## config.mk

```make
export PLATFORM = asap7
export DESIGN_NAME = arbitro_bus_3_flat
export DESIGN_NICKNAME = d
export VERILOG_FILES = /design/src/rtl/arbitro_bus_3_pkg.sv /design/src/rtl/arbitro_bus_3_if.sv /design/src/rtl/arbitro_bus_3_mux.sv /design/src/rtl/arbitro_bus_3.sv /design/src/flat_wrapper.sv
export SDC_FILE = /design/constraint.sdc
export NUM_CORES = 1
export LEC_CHECK = 0
export BUFFER_PORTS_ARGS = -buffer_cell BUFx4_ASAP7_75t_R
export CAP_MARGIN = 10
export CORE_MARGIN = 1
export CORE_UTILIZATION = 41
export CORNER = BC
export DETAILED_ROUTE_END_ITERATION = 7
export PLACE_DENSITY = 0.81
export SETUP_SLACK_MARGIN = 10.0
export SLEW_MARGIN = 0
export SYNTH_ARGS = -nofsm -noshare
export SYNTH_HDL_FRONTEND = slang
export SYNTH_SLANG_ARGS = --single-unit
```

## constraint.sdc

```tcl
# times in ps, capacitances in fF
create_clock -name clk -period 160 [get_ports clk]
set_input_delay 8 -clock clk [delete_from_list [all_inputs] [get_ports clk]]
set_output_delay 8 -clock clk [all_outputs]
set_load 5 [all_outputs]
```

## src/rtl/arbitro_bus_3_pkg.sv

```systemverilog
// rtl/arbitro_bus_3_pkg.sv - shared types, constants and round-robin helper for the 3-way bus arbiter
package arbitro_bus_3_pkg;

  typedef enum logic {
    IDLE = 1'b0,
    BUSY = 1'b1
  } state_t;

  localparam logic [1:0] SEL_NONE = 2'd3;

  // First requester found scanning last_idx+1, +2, +3 (mod 3); 0 when nobody requests.
  function automatic logic [1:0] next_rr(input logic [2:0] req, input logic [1:0] last_idx);
    logic [1:0] pick;
    int c;
    pick = 2'd0;
    for (int j = 3; j >= 1; j--) begin
      c = (int'(last_idx) + j) % 3;
      if (req[c]) pick = 2'(c);
    end
    return pick;
  endfunction

endpackage

```

## src/rtl/arbitro_bus_3_if.sv

```systemverilog
// rtl/arbitro_bus_3_if.sv - requester/consumer bus bundle seen by the arbiter
interface arbitro_bus_3_if;
  logic [2:0]  req;
  logic [31:0] data0;
  logic [31:0] data1;
  logic [31:0] data2;
  logic        out_ready;
  logic        out_valid;
  logic [31:0] out_data;
  logic        out_last;
  logic [2:0]  grant;
  logic [1:0]  sel;

  modport master (
    input  req, data0, data1, data2, out_ready,
    output out_valid, out_data, out_last, grant, sel
  );

  modport slave (
    output req, data0, data1, data2, out_ready,
    input  out_valid, out_data, out_last, grant, sel
  );
endinterface

```

## src/rtl/arbitro_bus_3_mux.sv

```systemverilog
// rtl/arbitro_bus_3_mux.sv - 3-input 32-bit select mux; select 3 drives zero
module Mux_2a4 (
  input  logic [31:0] d0,
  input  logic [31:0] d1,
  input  logic [31:0] d2,
  input  logic [1:0]  sel,
  output logic [31:0] y
);

  always_comb begin
    case (sel)
      2'd0:    y = d0;
      2'd1:    y = d1;
      2'd2:    y = d2;
      default: y = 32'd0;
    endcase
  end

endmodule

```

## src/rtl/arbitro_bus_3.sv

```systemverilog
// rtl/arbitro_bus_3.sv - round-robin arbiter sharing one 32-bit result bus among three requesters
module arbitro_bus_3
  import arbitro_bus_3_pkg::*;
#(
  parameter int MAX_BURST = 4
) (
  input logic           clk,
  input logic           rst,
  arbitro_bus_3_if.master bus
);

  localparam int CW = $clog2(MAX_BURST + 1);

  state_t          state;
  logic [CW-1:0]   count;
  logic [1:0]      last_idx;
  logic [1:0]      sel_q;
  logic [2:0]      grant_q;
  logic [1:0]      nxt_idx;
  logic            req_sel;
  logic            at_max;

  // grant_q is zero in IDLE, so this masks req without indexing by sel.
  assign req_sel = |(bus.req & grant_q);
  assign at_max  = (count == CW'(MAX_BURST - 1));
  assign nxt_idx = next_rr(bus.req, last_idx);

  assign bus.out_valid = req_sel;
  assign bus.out_last  = req_sel & at_max;
  assign bus.grant     = grant_q;
  assign bus.sel       = sel_q;

  Mux_2a4 u_mux (
    .d0  (bus.data0),
    .d1  (bus.data1),
    .d2  (bus.data2),
    .sel (sel_q),
    .y   (bus.out_data)
  );

  always_ff @(posedge clk or posedge rst) begin
    if (rst) begin
      state    <= IDLE;
      grant_q  <= 3'b000;
      sel_q    <= SEL_NONE;
      count    <= '0;
      last_idx <= 2'd2;
    end else begin
      case (state)
        IDLE: begin
          if (|bus.req) begin
            state   <= BUSY;
            grant_q <= 3'b001 << nxt_idx;
            sel_q   <= nxt_idx;
            count   <= '0;
          end
        end
        BUSY: begin
          // Withdraw and final accepted beat both release with one IDLE bubble.
          if (!req_sel || (bus.out_ready && at_max)) begin
            state    <= IDLE;
            last_idx <= sel_q;
            grant_q  <= 3'b000;
            sel_q    <= SEL_NONE;
          end else if (bus.out_ready) begin
            count <= count + 1'b1;
          end
        end
        default: state <= IDLE;
      endcase
    end
  end

endmodule

```

## src/flat_wrapper.sv

```systemverilog
// flat-port wrapper written by rule: the top's interface ports become plain ports
module arbitro_bus_3_flat import arbitro_bus_3_pkg::*;
#(
  parameter int MAX_BURST = 4
)
  (clk, rst, bus_req, bus_data0, bus_data1, bus_data2, bus_out_ready, bus_out_valid, bus_out_data, bus_out_last, bus_grant, bus_sel);
  arbitro_bus_3_if bus_i ();
  input logic clk;
  input logic rst;
  input wire logic [$bits(bus_i.req)-1:0] bus_req;
  input wire logic [$bits(bus_i.data0)-1:0] bus_data0;
  input wire logic [$bits(bus_i.data1)-1:0] bus_data1;
  input wire logic [$bits(bus_i.data2)-1:0] bus_data2;
  input wire logic [$bits(bus_i.out_ready)-1:0] bus_out_ready;
  output wire logic [$bits(bus_i.out_valid)-1:0] bus_out_valid;
  output wire logic [$bits(bus_i.out_data)-1:0] bus_out_data;
  output wire logic [$bits(bus_i.out_last)-1:0] bus_out_last;
  output wire logic [$bits(bus_i.grant)-1:0] bus_grant;
  output wire logic [$bits(bus_i.sel)-1:0] bus_sel;
  assign bus_i.req = bus_req;
  assign bus_i.data0 = bus_data0;
  assign bus_i.data1 = bus_data1;
  assign bus_i.data2 = bus_data2;
  assign bus_i.out_ready = bus_out_ready;
  assign bus_out_valid = bus_i.out_valid;
  assign bus_out_data = bus_i.out_data;
  assign bus_out_last = bus_i.out_last;
  assign bus_grant = bus_i.grant;
  assign bus_sel = bus_i.sel;
  arbitro_bus_3 #(.MAX_BURST(MAX_BURST)) u_core (.clk(clk), .rst(rst), .bus(bus_i));
endmodule
```

======== Word level (Yosys, flattened, before mapping) ========
Cells that the tools add are included.
word-level totals
  register bits ........................... 11
  logic and storage cells ................. 61
  input bits .............................. 102
cells by class
  $add $sub $neg .......................... 4
  eq/ne operators ......................... 7
  multiplexer cells ....................... 26
  div/mod/pow operators ................... 3
  magnitude comparators ................... 3
  bitwise operators ....................... 3
  reductions and logical operators ........ 9
  shift operators ......................... 1
operators with widths
  operator                                                                       count
  32-bit by 4-bit less-than comparator with 1-bit output, second input constant  3
  32-bit by 3-bit remainder unit with 32-bit output, second input constant       3
  32-bit one-hot mux with 3 select lines                                         1
  3-bit two-way mux                                                              5
  3-bit one-hot mux with 2 select lines                                          2
  2-bit two-way mux                                                              5
  1-bit two-way mux                                                              8
  2-bit by 2-bit adder with 3-bit output, second input constant                  2
  1-bit binary-select mux with 2-bit select                                      3
  2-bit inequality test, second input constant                                   3
  3-bit OR reduction                                                             2
  2-bit one-hot mux with 2 select lines                                          1
  2-bit AND reduction                                                            2
  2-bit by 1-bit adder with 3-bit output, second input constant                  1
  3-bit by 1-bit adder with 3-bit output, second input constant                  1
  3-bit bitwise AND                                                              1
  3-bit by 2-bit equality test with 1-bit output, second input constant          1
  3-bit AND reduction                                                            1
  1-bit by 2-bit << shifter with 3-bit output, first input constant              1
  2-bit by 1-bit equality test with 1-bit output, second input constant          1
  2-bit equality test, second input constant                                     1
  2-bit logical NOT                                                              1
  2-bit by 1-bit inequality test with 1-bit output, second input constant        1
  1-bit one-hot mux with 2 select lines                                          1
  other kinds (5)                                                                5

======== Depth between registers and ports, before layout ========
Gate-level depths: netlist of run 1.
  word-level depth ........................ 11
  mapped depth ............................ 6
  depth with buffers taken out ............ 5

======== By module ========
Synthesis of run 1 repeated with hierarchy kept, for this count alone.
second synthesis, totals
  cells, all modules ...................... 178
  area total of the unflattened synthesis .. 20.995 µm²
by module, submodules not included
  module         instances  cells each  area each (µm²)  sequential area each (µm²)
  Mux_2a4        1          111         11.795           0.000
  arbitro_bus_3  1          67          9.200            4.170

======== Worst setup path before layout of run 1 ========
No wires, ideal clock.
  path type ............................... reg2out
  start ................................... register u_core.sel_q[0] (netlist: u_core.bus.sel[0])
  end ..................................... output bus_out_data[30]
  buffers on the path ..................... 1
  cell stages (with the launch flop) ...... 5
  arrival ................................. 151.8 ps
  path slack .............................. 0.2 ps
  required time ........................... 152.0 ps
  path through ............................ DFFASRHQNx1 INVx1 AND2x2 BUFx2 AO22x1
between the ends
  longest elaborated chain between the ends .. 2
  elaborated cells on any way between the ends .. 4
  classes of those cells .................. 2 x eq/ne; 1 x mux; 1 x reduce/logical
RTL lines
  what                                         RTL line                 RTL
  start, declared                              arbitro_bus_3.sv:17      logic [1:0] sel_q;
  start signal, assigned                       arbitro_bus_3.sv:54      sel_q <= nxt_idx;
  2-bit equality test (tied with other cells)  arbitro_bus_3_mux.sv:11  case (sel)
  32-bit one-hot mux with 3 select lines *     arbitro_bus_3_mux.sv:11
  end, declared                                flat_wrapper.sv:16       output wire logic [$bits(bus_i.out_data)-1:0] bus_out_data;
Every way passes the cells marked *; elsewhere a longest branch is shown, timed or not.

======== Worst setup path after layout of run 1 ========
  start ................................... register u_core.sel_q[1] (netlist: u_core.bus.sel[1])
  end ..................................... output bus_out_data[8]
Same word-level chain as after synthesis.

==> results of run 1 <==
==> worst paths after layout <==
kind,start,end,slack (ps)
hold reg to reg,u_core.count[2],u_core.count[2],43
hold / removal,rst,u_core.bus.grant[0],10
min in group clk,bus_out_ready,u_core.count[0],11
max in group asynchronous,rst,u_core.last_idx[1],114
setup / recovery,u_core.bus.sel[1],bus_out_data[8],-29
setup reg to reg,u_core.bus.grant[1],u_core.bus.grant[1],7
==> routing by layer <==
layer | share of wire [%] | routed length [µm]
M4 | 17 | 156
M2 | 31 | 276
M3 | 44 | 392
M7 | 0 | 0
M6 | 0 | 0
M5 | 7.6 | 68
==> power groups by stage <==
stage | combinational (W) | clock, W | sequential [W]
floorplan | 0.00110 | 0 | 0.000203
global placement | 0.00163 | 0 | 0.000209
CTS | 0.00200 | 0.000106 | 0.000202
global route | 0.00212 | 0.000110 | 0.000206
detailed placement | 0.00163 | 0 | 0.000210
finish | 0.00207 | 0.000105 | 0.000203
==> critical path: stages (launching register included) <==
cell and delay (ps):
DFFASRHQNx1 44, BUFx3 21, BUFx3 18, AND2x2 16, AO21x1 16, AO22x2 20, BUFx6f 14
==> layout make-up <==
| cell class | count | area (µm²) | share of cell area [%] |
|---|---|---|---|
| clock buffers | 4 | 0.452 | 1.09 |
| inverters | 15 | 0.758 | 1.83 |
| multi-input cells | 137 | 14.9 | 35.9 |
| flip-flops and latches | 11 | 4.17 | 10.0 |
| well taps | 50 | 1.46 | 3.51 |
| tie cells | 11 | 0.481 | 1.16 |
| repair buffers | 171 | 19.3 | 46.4 |
==> flip-flops by register name (all words and copies together) (netlist names) <==
name              flops
u_core.bus.grant      3
u_core.count          3
u_core.bus.sel        2
u_core.last_idx       2
u_core.state          1
==> stage by stage <==
step	worst slack, ps	hold WS (ps)
2_1_floorplan	8.74	8.93
3_3_place_gp	0.401	30.1
3_5_place_dp	-0.945	30.4
4_1_cts	-24.6	9.33
5_1_grt	-32.7	8.75
6_report	-28.5	9.82
==> logic make-up (layout without fill, tap and decap cells) <==
| logic type | after synthesis | count (layout) | synth area share (%) |
|---|---|---|---|
| buf+inv | 30 | 190 | 9.22 |
| compound gates | 89 | 89 | 49.3 |
| simple gates | 48 | 48 | 21.0 |
| flops | 11 | 11 | 20.3 |
| other cells | 1 | 11 | 0.213 |
==> synthesized netlist by cell type <==
cell type and instances:
AOI221x1 1, AO22x1 32, AND3x1 2, DFFASRHQNx1 11
OA211x2 2, INVx1 13, AOI22x1 2, TIEHIx1 1
BUFx3 1, AND2x4 1, OAI21x1 3, OR5x1 1
BUFx2 13, OA21x2 2, AO21x1 37, AOI21x1 3
OR2x2 1, OR3x2 1, AOI211x1 2, AO32x1 2
AND4x1 1, AND2x2 36, BUFx6f 1, OA222x2 1
AO221x2 1, OR3x1 1, INVx2 1, NOR2x1 2
INVx4 1, OAI22x1 1, NAND2x1 2
==> what timing repair did <==
item / CTS / global route
setup buffers: 7 / 1
endpoints found under the setup margin: 35 / 42
pin swaps: 5 / 7
endpoints found under the hold margin: 9 / 0
hold buffers: 2 / 0
gates resized for setup: 105 / 14
gates cloned: 6 / 1
==> metrics.cfg, run 1 <==
[global_routing]
grt-ovfl-total = 0
use_m4_pct = 6.20
m2_usage_pct = 24.7
track_usage_pct = 12.9
grt_max_degree = 35
top_usage_layer = M3
grt_first_pass_wirelength_um = 1280
grt_pass1_vias = 2452
grt_util_m3_pct = 27.2

[synth]
netlist_top_cells_area = AO22x1 (20%), DFFASRHQNx1 (20%), AO21x1 (16%), AND2x2 (15%), BUFx2 (4.6%)
synth_area_per_cell_um2 = 0.115
yosysWarnings = 1
synth_top_area_share_pct = 20.4
yosysTopAreaCell = AO22x1
ys_seq_elements = 11
synth_cell_types = 31
yosysSeqAreaShare_pct = 20.3
syn_inst = 179
syn_area_um2 = 20.6

[cells_and_area]
final_cell_mix = BUFx4 (105), BUFx6f (47), AO21x1 (36), AND2x2 (34), AO22x2 (24)
final_common_cell = BUFx4
fin_nets = 452
diodes = 0
area_growth_pct = 102
fillCellCount = 192
layout.cells.non_filler = 399
drive_gt1_share_pct = 71.3
fin_area_um2 = 41.5
utilization_pct = 87.7

[power]
p_comb_share_pct = 87.0
internal_power_w = 0.00136
power_w = 0.00238
seq_power_share_pct = 8.6
p_leak_nw = 27.5
p_sw_share_pct = 42.8
p_per_area_nw_per_um2 = 57200
p_clk_share_pct = 4.4
power_switching_w = 0.00102
ir_drop_mv = 12.3

[placement]
gp_congestion = 0.557
io_buffers = 140
post-place-cells = 378
place_area_um2 = 37.1
dpl.hpwl_um = 650

[detailed_routing]
vias = 2604
drt_iter0_drc = 26
drcViolationCount = 0
drt_wl_total_um = 893
routed_via_density = 6.53
firstDrtPassIters = 3
ant_nets = 0
wl_per_cell_um = 2.24

[timing]
skew_ps = 2.11
layout_min_cycle_time_ps = 189
final-max-slew-violation-count = 0
setup_slack_ps = -28.5
hold_viol = 0
relSlewSlack_pct = 76.8
post-route-period-util_pct = 118
setup_violations = 32
tns_ps = -827
fmax_mhz = 5300
grt_setup_unrepaired = true
worst_pin_slew_ps = 74.2

[setup_path]
cp-start-kind = flop
critPathMaxFanout = 5
cp.required_ps = 152
crit_type = reg -> out
r2r_cells = 4
arrival_ps = 181
worstSetupEndpointType = output port

[outcome]
violations = setup timing
status = finished with violations

[clock_tree]
htree_levels = 1
insertion_delay_ps = 30
path_clk_slew_ps = 17
cts_buffers = 3
tritoncts = done
cts.sinks = 11
clock_path_buffers = 2
root_buffer = BUFx2

[floorplanning]
start_util_pct = 43.4
row_count = 25
io_pins = 141
die-area_um2 = 82.5
die_w_um = 9.08
die_y_um = 9.08
design.core.area_um2 = 47.4

[run]
drv_cap = 0

[min_path]
hold_class = in -> async

(Power assumes the default switching activity.)
==> inputs of run 2 (changes only) <==
==> constraint.sdc (replaced) <==
# times in ps, capacitances in fF
create_clock -name clk -period 215 [get_ports clk]
set_input_delay 10.75 -clock clk [delete_from_list [all_inputs] [get_ports clk]]
set_output_delay 10.75 -clock clk [all_outputs]
set_load 5 [all_outputs]
==> metrics.cfg, run 2 (same netlist as run 1, synthesis figures left out) <==
[global_routing]
grt_max_degree = 35
use_m4_pct = 5.22
grt_util_m3_pct = 21.3
grt-ovfl-total = 0
m2_usage_pct = 25.6
grt_first_pass_wirelength_um = 1160
grt_pass1_vias = 2255
top_usage_layer = M2
track_usage_pct = 11.3

[detailed_routing]
wl_per_cell_um = 2.10
wl_m3_um = 312
drt_wl_total_um = 782
drcViolationCount = 0
ant_nets = 0
firstDrtPassIters = 4
routed_via_density = 6.39
drt_iter0_drc = 32
routed-wl-m4_um = 136
wl_m2_um = 274
vias = 2382

[clock_tree]
cts_hold_buf = 0
root_buffer = BUFx2
insertion_delay_ps = 30
tritoncts = done
cts_buffers = 3
clock_path_buffers = 2
path_clk_slew_ps = 17
cts.sinks = 11
htree_levels = 1

[timing]
fmax_mhz = 4990
setup_violations = 0
worst_pin_slew_ps = 75.4
tns_ps = 0
layout_min_cycle_time_ps = 200
final-max-slew-violation-count = 0
relSlewSlack_pct = 76.4
hold_viol = 1
post-route-period-util_pct = 93.2
timing.hold.ws_ps = -0.0678
grt_setup_unrepaired = false
skew_ps = 2.37

[power]
ir_drop_mv = 8.55
p_sw_share_pct = 47.0
power_switching_w = 0.000650
p_leak_nw = 21.5
internal_power_w = 0.000732
seq_power_share_pct = 11.8
p_comb_share_pct = 82.6
power_w = 0.00138
p_clk_share_pct = 5.6
p_per_area_nw_per_um2 = 37900

[placement]
io_buffers = 140
gp_congestion = 0.579
dpl.hpwl_um = 655

[outcome]
status = finished with violations
violations = hold timing

[cells_and_area]
diodes = 0
final_common_cell = BUFx4
final_cell_mix = BUFx4 (140), AO21x1 (37), AND2x2 (36), AO22x1 (32), INVx1 (13)
drive_gt1_share_pct = 60.7
area_growth_pct = 77.4
fillCellCount = 301
fin_nets = 426

[setup_path]
startpoint = u_core.bus.sel[1]
ff2ff_setup_slack_ps = 46
crit_type = reg -> out
cp.required_ps = 204
critPathMaxFanout = 33
cp-start-kind = flop
worstSetupEndpointType = output port
r2r-start = u_core.state
arrival_ps = 190

[floorplanning]
die_w_um = 9.08
start_util_pct = 43.4
io_pins = 141
design.core.area_um2 = 47.4
row_count = 25
die_y_um = 9.08
die-area_um2 = 82.5

[min_path]
hold_class = in -> async

[run]
drv_cap = 0

==> run 2: metrics by stage <==
stage	util [%]	cell area (µm²)	setup WS, ps	std cells
finish	77.0	36.5	14.6	373
global route	77.0	36.5	9.54	373
CTS	76.8	36.4	10.9	372
detailed placement	75.8	35.9	43.6	368
global placement	75.8	35.9	45.4	368
floorplan	-	21.0	52.4	189
==> run 2: routing by layer <==
layer | up-vias | share of wire [%]
M3 | 226 | 40
M4 | 69 | 17
M2 | 1157 | 35
M1 | 930 | -
M6 | 0 | 0
M5 | 0 | 7.5
M7 | - | 0
==> run 2: cell type report <==
class,instances,area (µm²),area share [%]
inverter,15,0.714,1.96
tap,50,1.46,4.00
clock buffer,4,0.452,1.24
tie,11,0.481,1.32
multi-input combinational,137,14.4,39.6
sequential,11,4.17,11.4
timing repair buffer,145,14.8,40.4
==> run 2: worst max-delay path: stages, from the launching register on <==
cell and delay [ps]:
DFFASRHQNx1 52, INVx1 9, BUFx5 26, AO21x1 23, AO22x1 18, BUFx4 22
==> run 2: path summary, 6_finish.rpt <==
kind / depth (start not counted) / end
max in group asynchronous: 2 / u_core.bus.sel[1]
max reg2reg: 4 / u_core.bus.grant[1]
min reg2reg: 1 / u_core.count[2]
min: 2 / u_core.bus.grant[2]
min in group clk: 2 / u_core.bus.grant[1]
max: 5 / bus_out_data[25]
==> run 2: repair_timing <==
item / 4_1_cts / 5_1_grt
gates resized for setup: 1 / 1
endpoints found under the setup margin: 6 / 32
pin swaps: 0 / 0
setup buffers: 0 / 1
==> run 2: power groups by stage <==
stage	Sequential, W	Clock [W]	Combinational [W]
after floorplan	0.000150	0	0.000811
final	0.000163	0.0000779	0.00114
after global routing	0.000166	0.0000805	0.00118
after CTS	0.000164	0.0000781	0.00114
after global placement	0.000166	0	0.00113
after detailed placement	0.000167	0	0.00113
==> inputs of run 3 (changes only) <==
--- a/config.mk
+++ b/config.mk
@@ -11,7 +11,7 @@
 export CORE_UTILIZATION = 41
 export CORNER = BC
 export DETAILED_ROUTE_END_ITERATION = 7
-export PLACE_DENSITY = 0.81
+export PLACE_DENSITY = 0.9
 export SETUP_SLACK_MARGIN = 10.0
 export SLEW_MARGIN = 0
 export SYNTH_ARGS = -nofsm -noshare
==> metrics.cfg, run 3 (same netlist as run 1, synthesis figures left out) <==
[setup_path]
cp.required_ps = 204
crit_type = reg -> out
arrival_ps = 186
critPathBufInv = 2
path_delay_family = buffers and inverters
critPathMaxStageDelay_ps = 47
cp_slowest_cell = DFFASRHQNx1
worstSetupEndpointType = output port
critPathMaxFanout = 22
cp-start-kind = flop
path_cells = BUFx3, AND2x2, AO21x1, AO22x1, BUFx4

[floorplanning]
die_w_um = 9.08
row_count = 25
io_pins = 141
start_util_pct = 43.4
design.core.area_um2 = 47.4
die-area_um2 = 82.5
die_y_um = 9.08

[global_routing]
track_usage_pct = 10.8
grt_first_pass_wirelength_um = 1090
grt_max_degree = 35
grt_pass1_vias = 2265
grt-ovfl-total = 0

[cells_and_area]
final_cell_mix = BUFx4 (140), AO21x1 (37), AND2x2 (35), AO22x1 (32), INVx1 (13)
layout.cells.non_filler = 373
diodes = 0
utilization_pct = 76.7
fillCellCount = 272
area_growth_pct = 76.7
final_common_cell = BUFx4
fin_nets = 426
drive_gt1_share_pct = 60.7

[detailed_routing]
drt_wl_total_um = 745
firstDrtPassIters = 4
vias = 2441
ant_nets = 0
wl_per_cell_um = 2.00
drcViolationCount = 0
drt_iter0_drc = 29
routed_via_density = 6.54

[timing]
layout_min_cycle_time_ps = 197
relSlewSlack_pct = 77.2
tns_ps = 0
skew_ps = 1.73
worst_pin_slew_ps = 73.0
fmax_mhz = 5080
setup_violations = 0
grt_setup_unrepaired = true
final-max-slew-violation-count = 0
hold_viol = 0
post-route-period-util_pct = 91.6
timing.hold.ws_ps = 4.45

[power]
p_per_area_nw_per_um2 = 37100
p_leak_nw = 21.4
ir_drop_mv = 7.99

[min_path]
hold_class = in -> reg

[placement]
gp_congestion = 0.553
dpl.hpwl_um = 627
io_buffers = 140
post-place-cells = 368

[clock_tree]
tritoncts = done
cts_buffers = 3
htree_levels = 1
cts.sinks = 11
clock_path_buffers = 2
root_buffer = BUFx2
path_clk_slew_ps = 15
insertion_delay_ps = 30

[outcome]
status = completed

[run]
drv_cap = 0

-- run 3: layer usage --
metal / global-route usage [%] / vias up / wire, µm
M1: - / 930 / -
M2: 21.8 / 1186 / 221
M3: 20.7 / 260 / 303
M4: 6.26 / 65 / 156
M5: 4.33 / 0 / 64
M6: 0 / 0 / 0
M7: 0 / - / 0
-- run 3: layout make-up --
cell class                 count  area [µm²]  share of cell area, %
timing repair buffer         145        14.7                   40.5
multi-input combinational    137        14.5                   39.9
sequential                    11        4.17                   11.5
tap                           50        1.46                   4.01
inverter                      15       0.714                   1.97
tie                           11       0.481                   1.32
clock buffer                   4       0.292                  0.803
-- run 3: report_power, final --
group	switching, W	internal [W]
Sequential	0.0000422	0.000119
Clock	0.0000256	0.0000246
Combinational	0.000576	0.000560
Total	0.000644	0.000703
-- run 3: stage by stage --
| stage | setup WS, ps | total power [W] | instance area (µm²) |
|---|---|---|---|
| 2_1_floorplan | 52.4 | 0.000961 | 21.0 |
| 3_5_place_dp | 42.5 | 0.00129 | 35.9 |
| 5_1_grt | 9.83 | 0.00139 | 36.3 |
| 3_3_place_gp | 44.2 | 0.00129 | 35.9 |
| 4_1_cts | 17.5 | 0.00135 | 36.3 |
| 6_report | 18.1 | 0.00135 | 36.3 |
-- run 3: worst reg2reg max path, stage by stage (launching register included) --
cell	delay, ps
DFFASRHQNx1	68
INVx4	16
AND2x2	21
AOI221x1	24
AO32x1	27
-- run 3: what timing repair did --
item                                    in CTS  in global routing
hold buffers                                 1                  0
pin swaps                                    0                  0
setup buffers                                0                  0
endpoints found under the setup margin      32                  1
hold endpoints to repair                     3                  0
resized for setup                            1                  0
-- run 3: path summary, 6_finish.rpt --
path                       depth (start not counted)                  end  slack, ps         startpoint
min in group asynchronous                          3      u_core.count[1]         12                rst
max                                                5     bus_out_data[27]         18  u_core.bus.sel[1]
min                                                2  u_core.bus.grant[1]          4         bus_req[1]
min reg2reg                                        1      u_core.count[2]         43    u_core.count[2]
max in group asynchronous                          3   u_core.last_idx[1]        167                rst
max reg2reg                                        4  u_core.bus.grant[1]         48       u_core.state
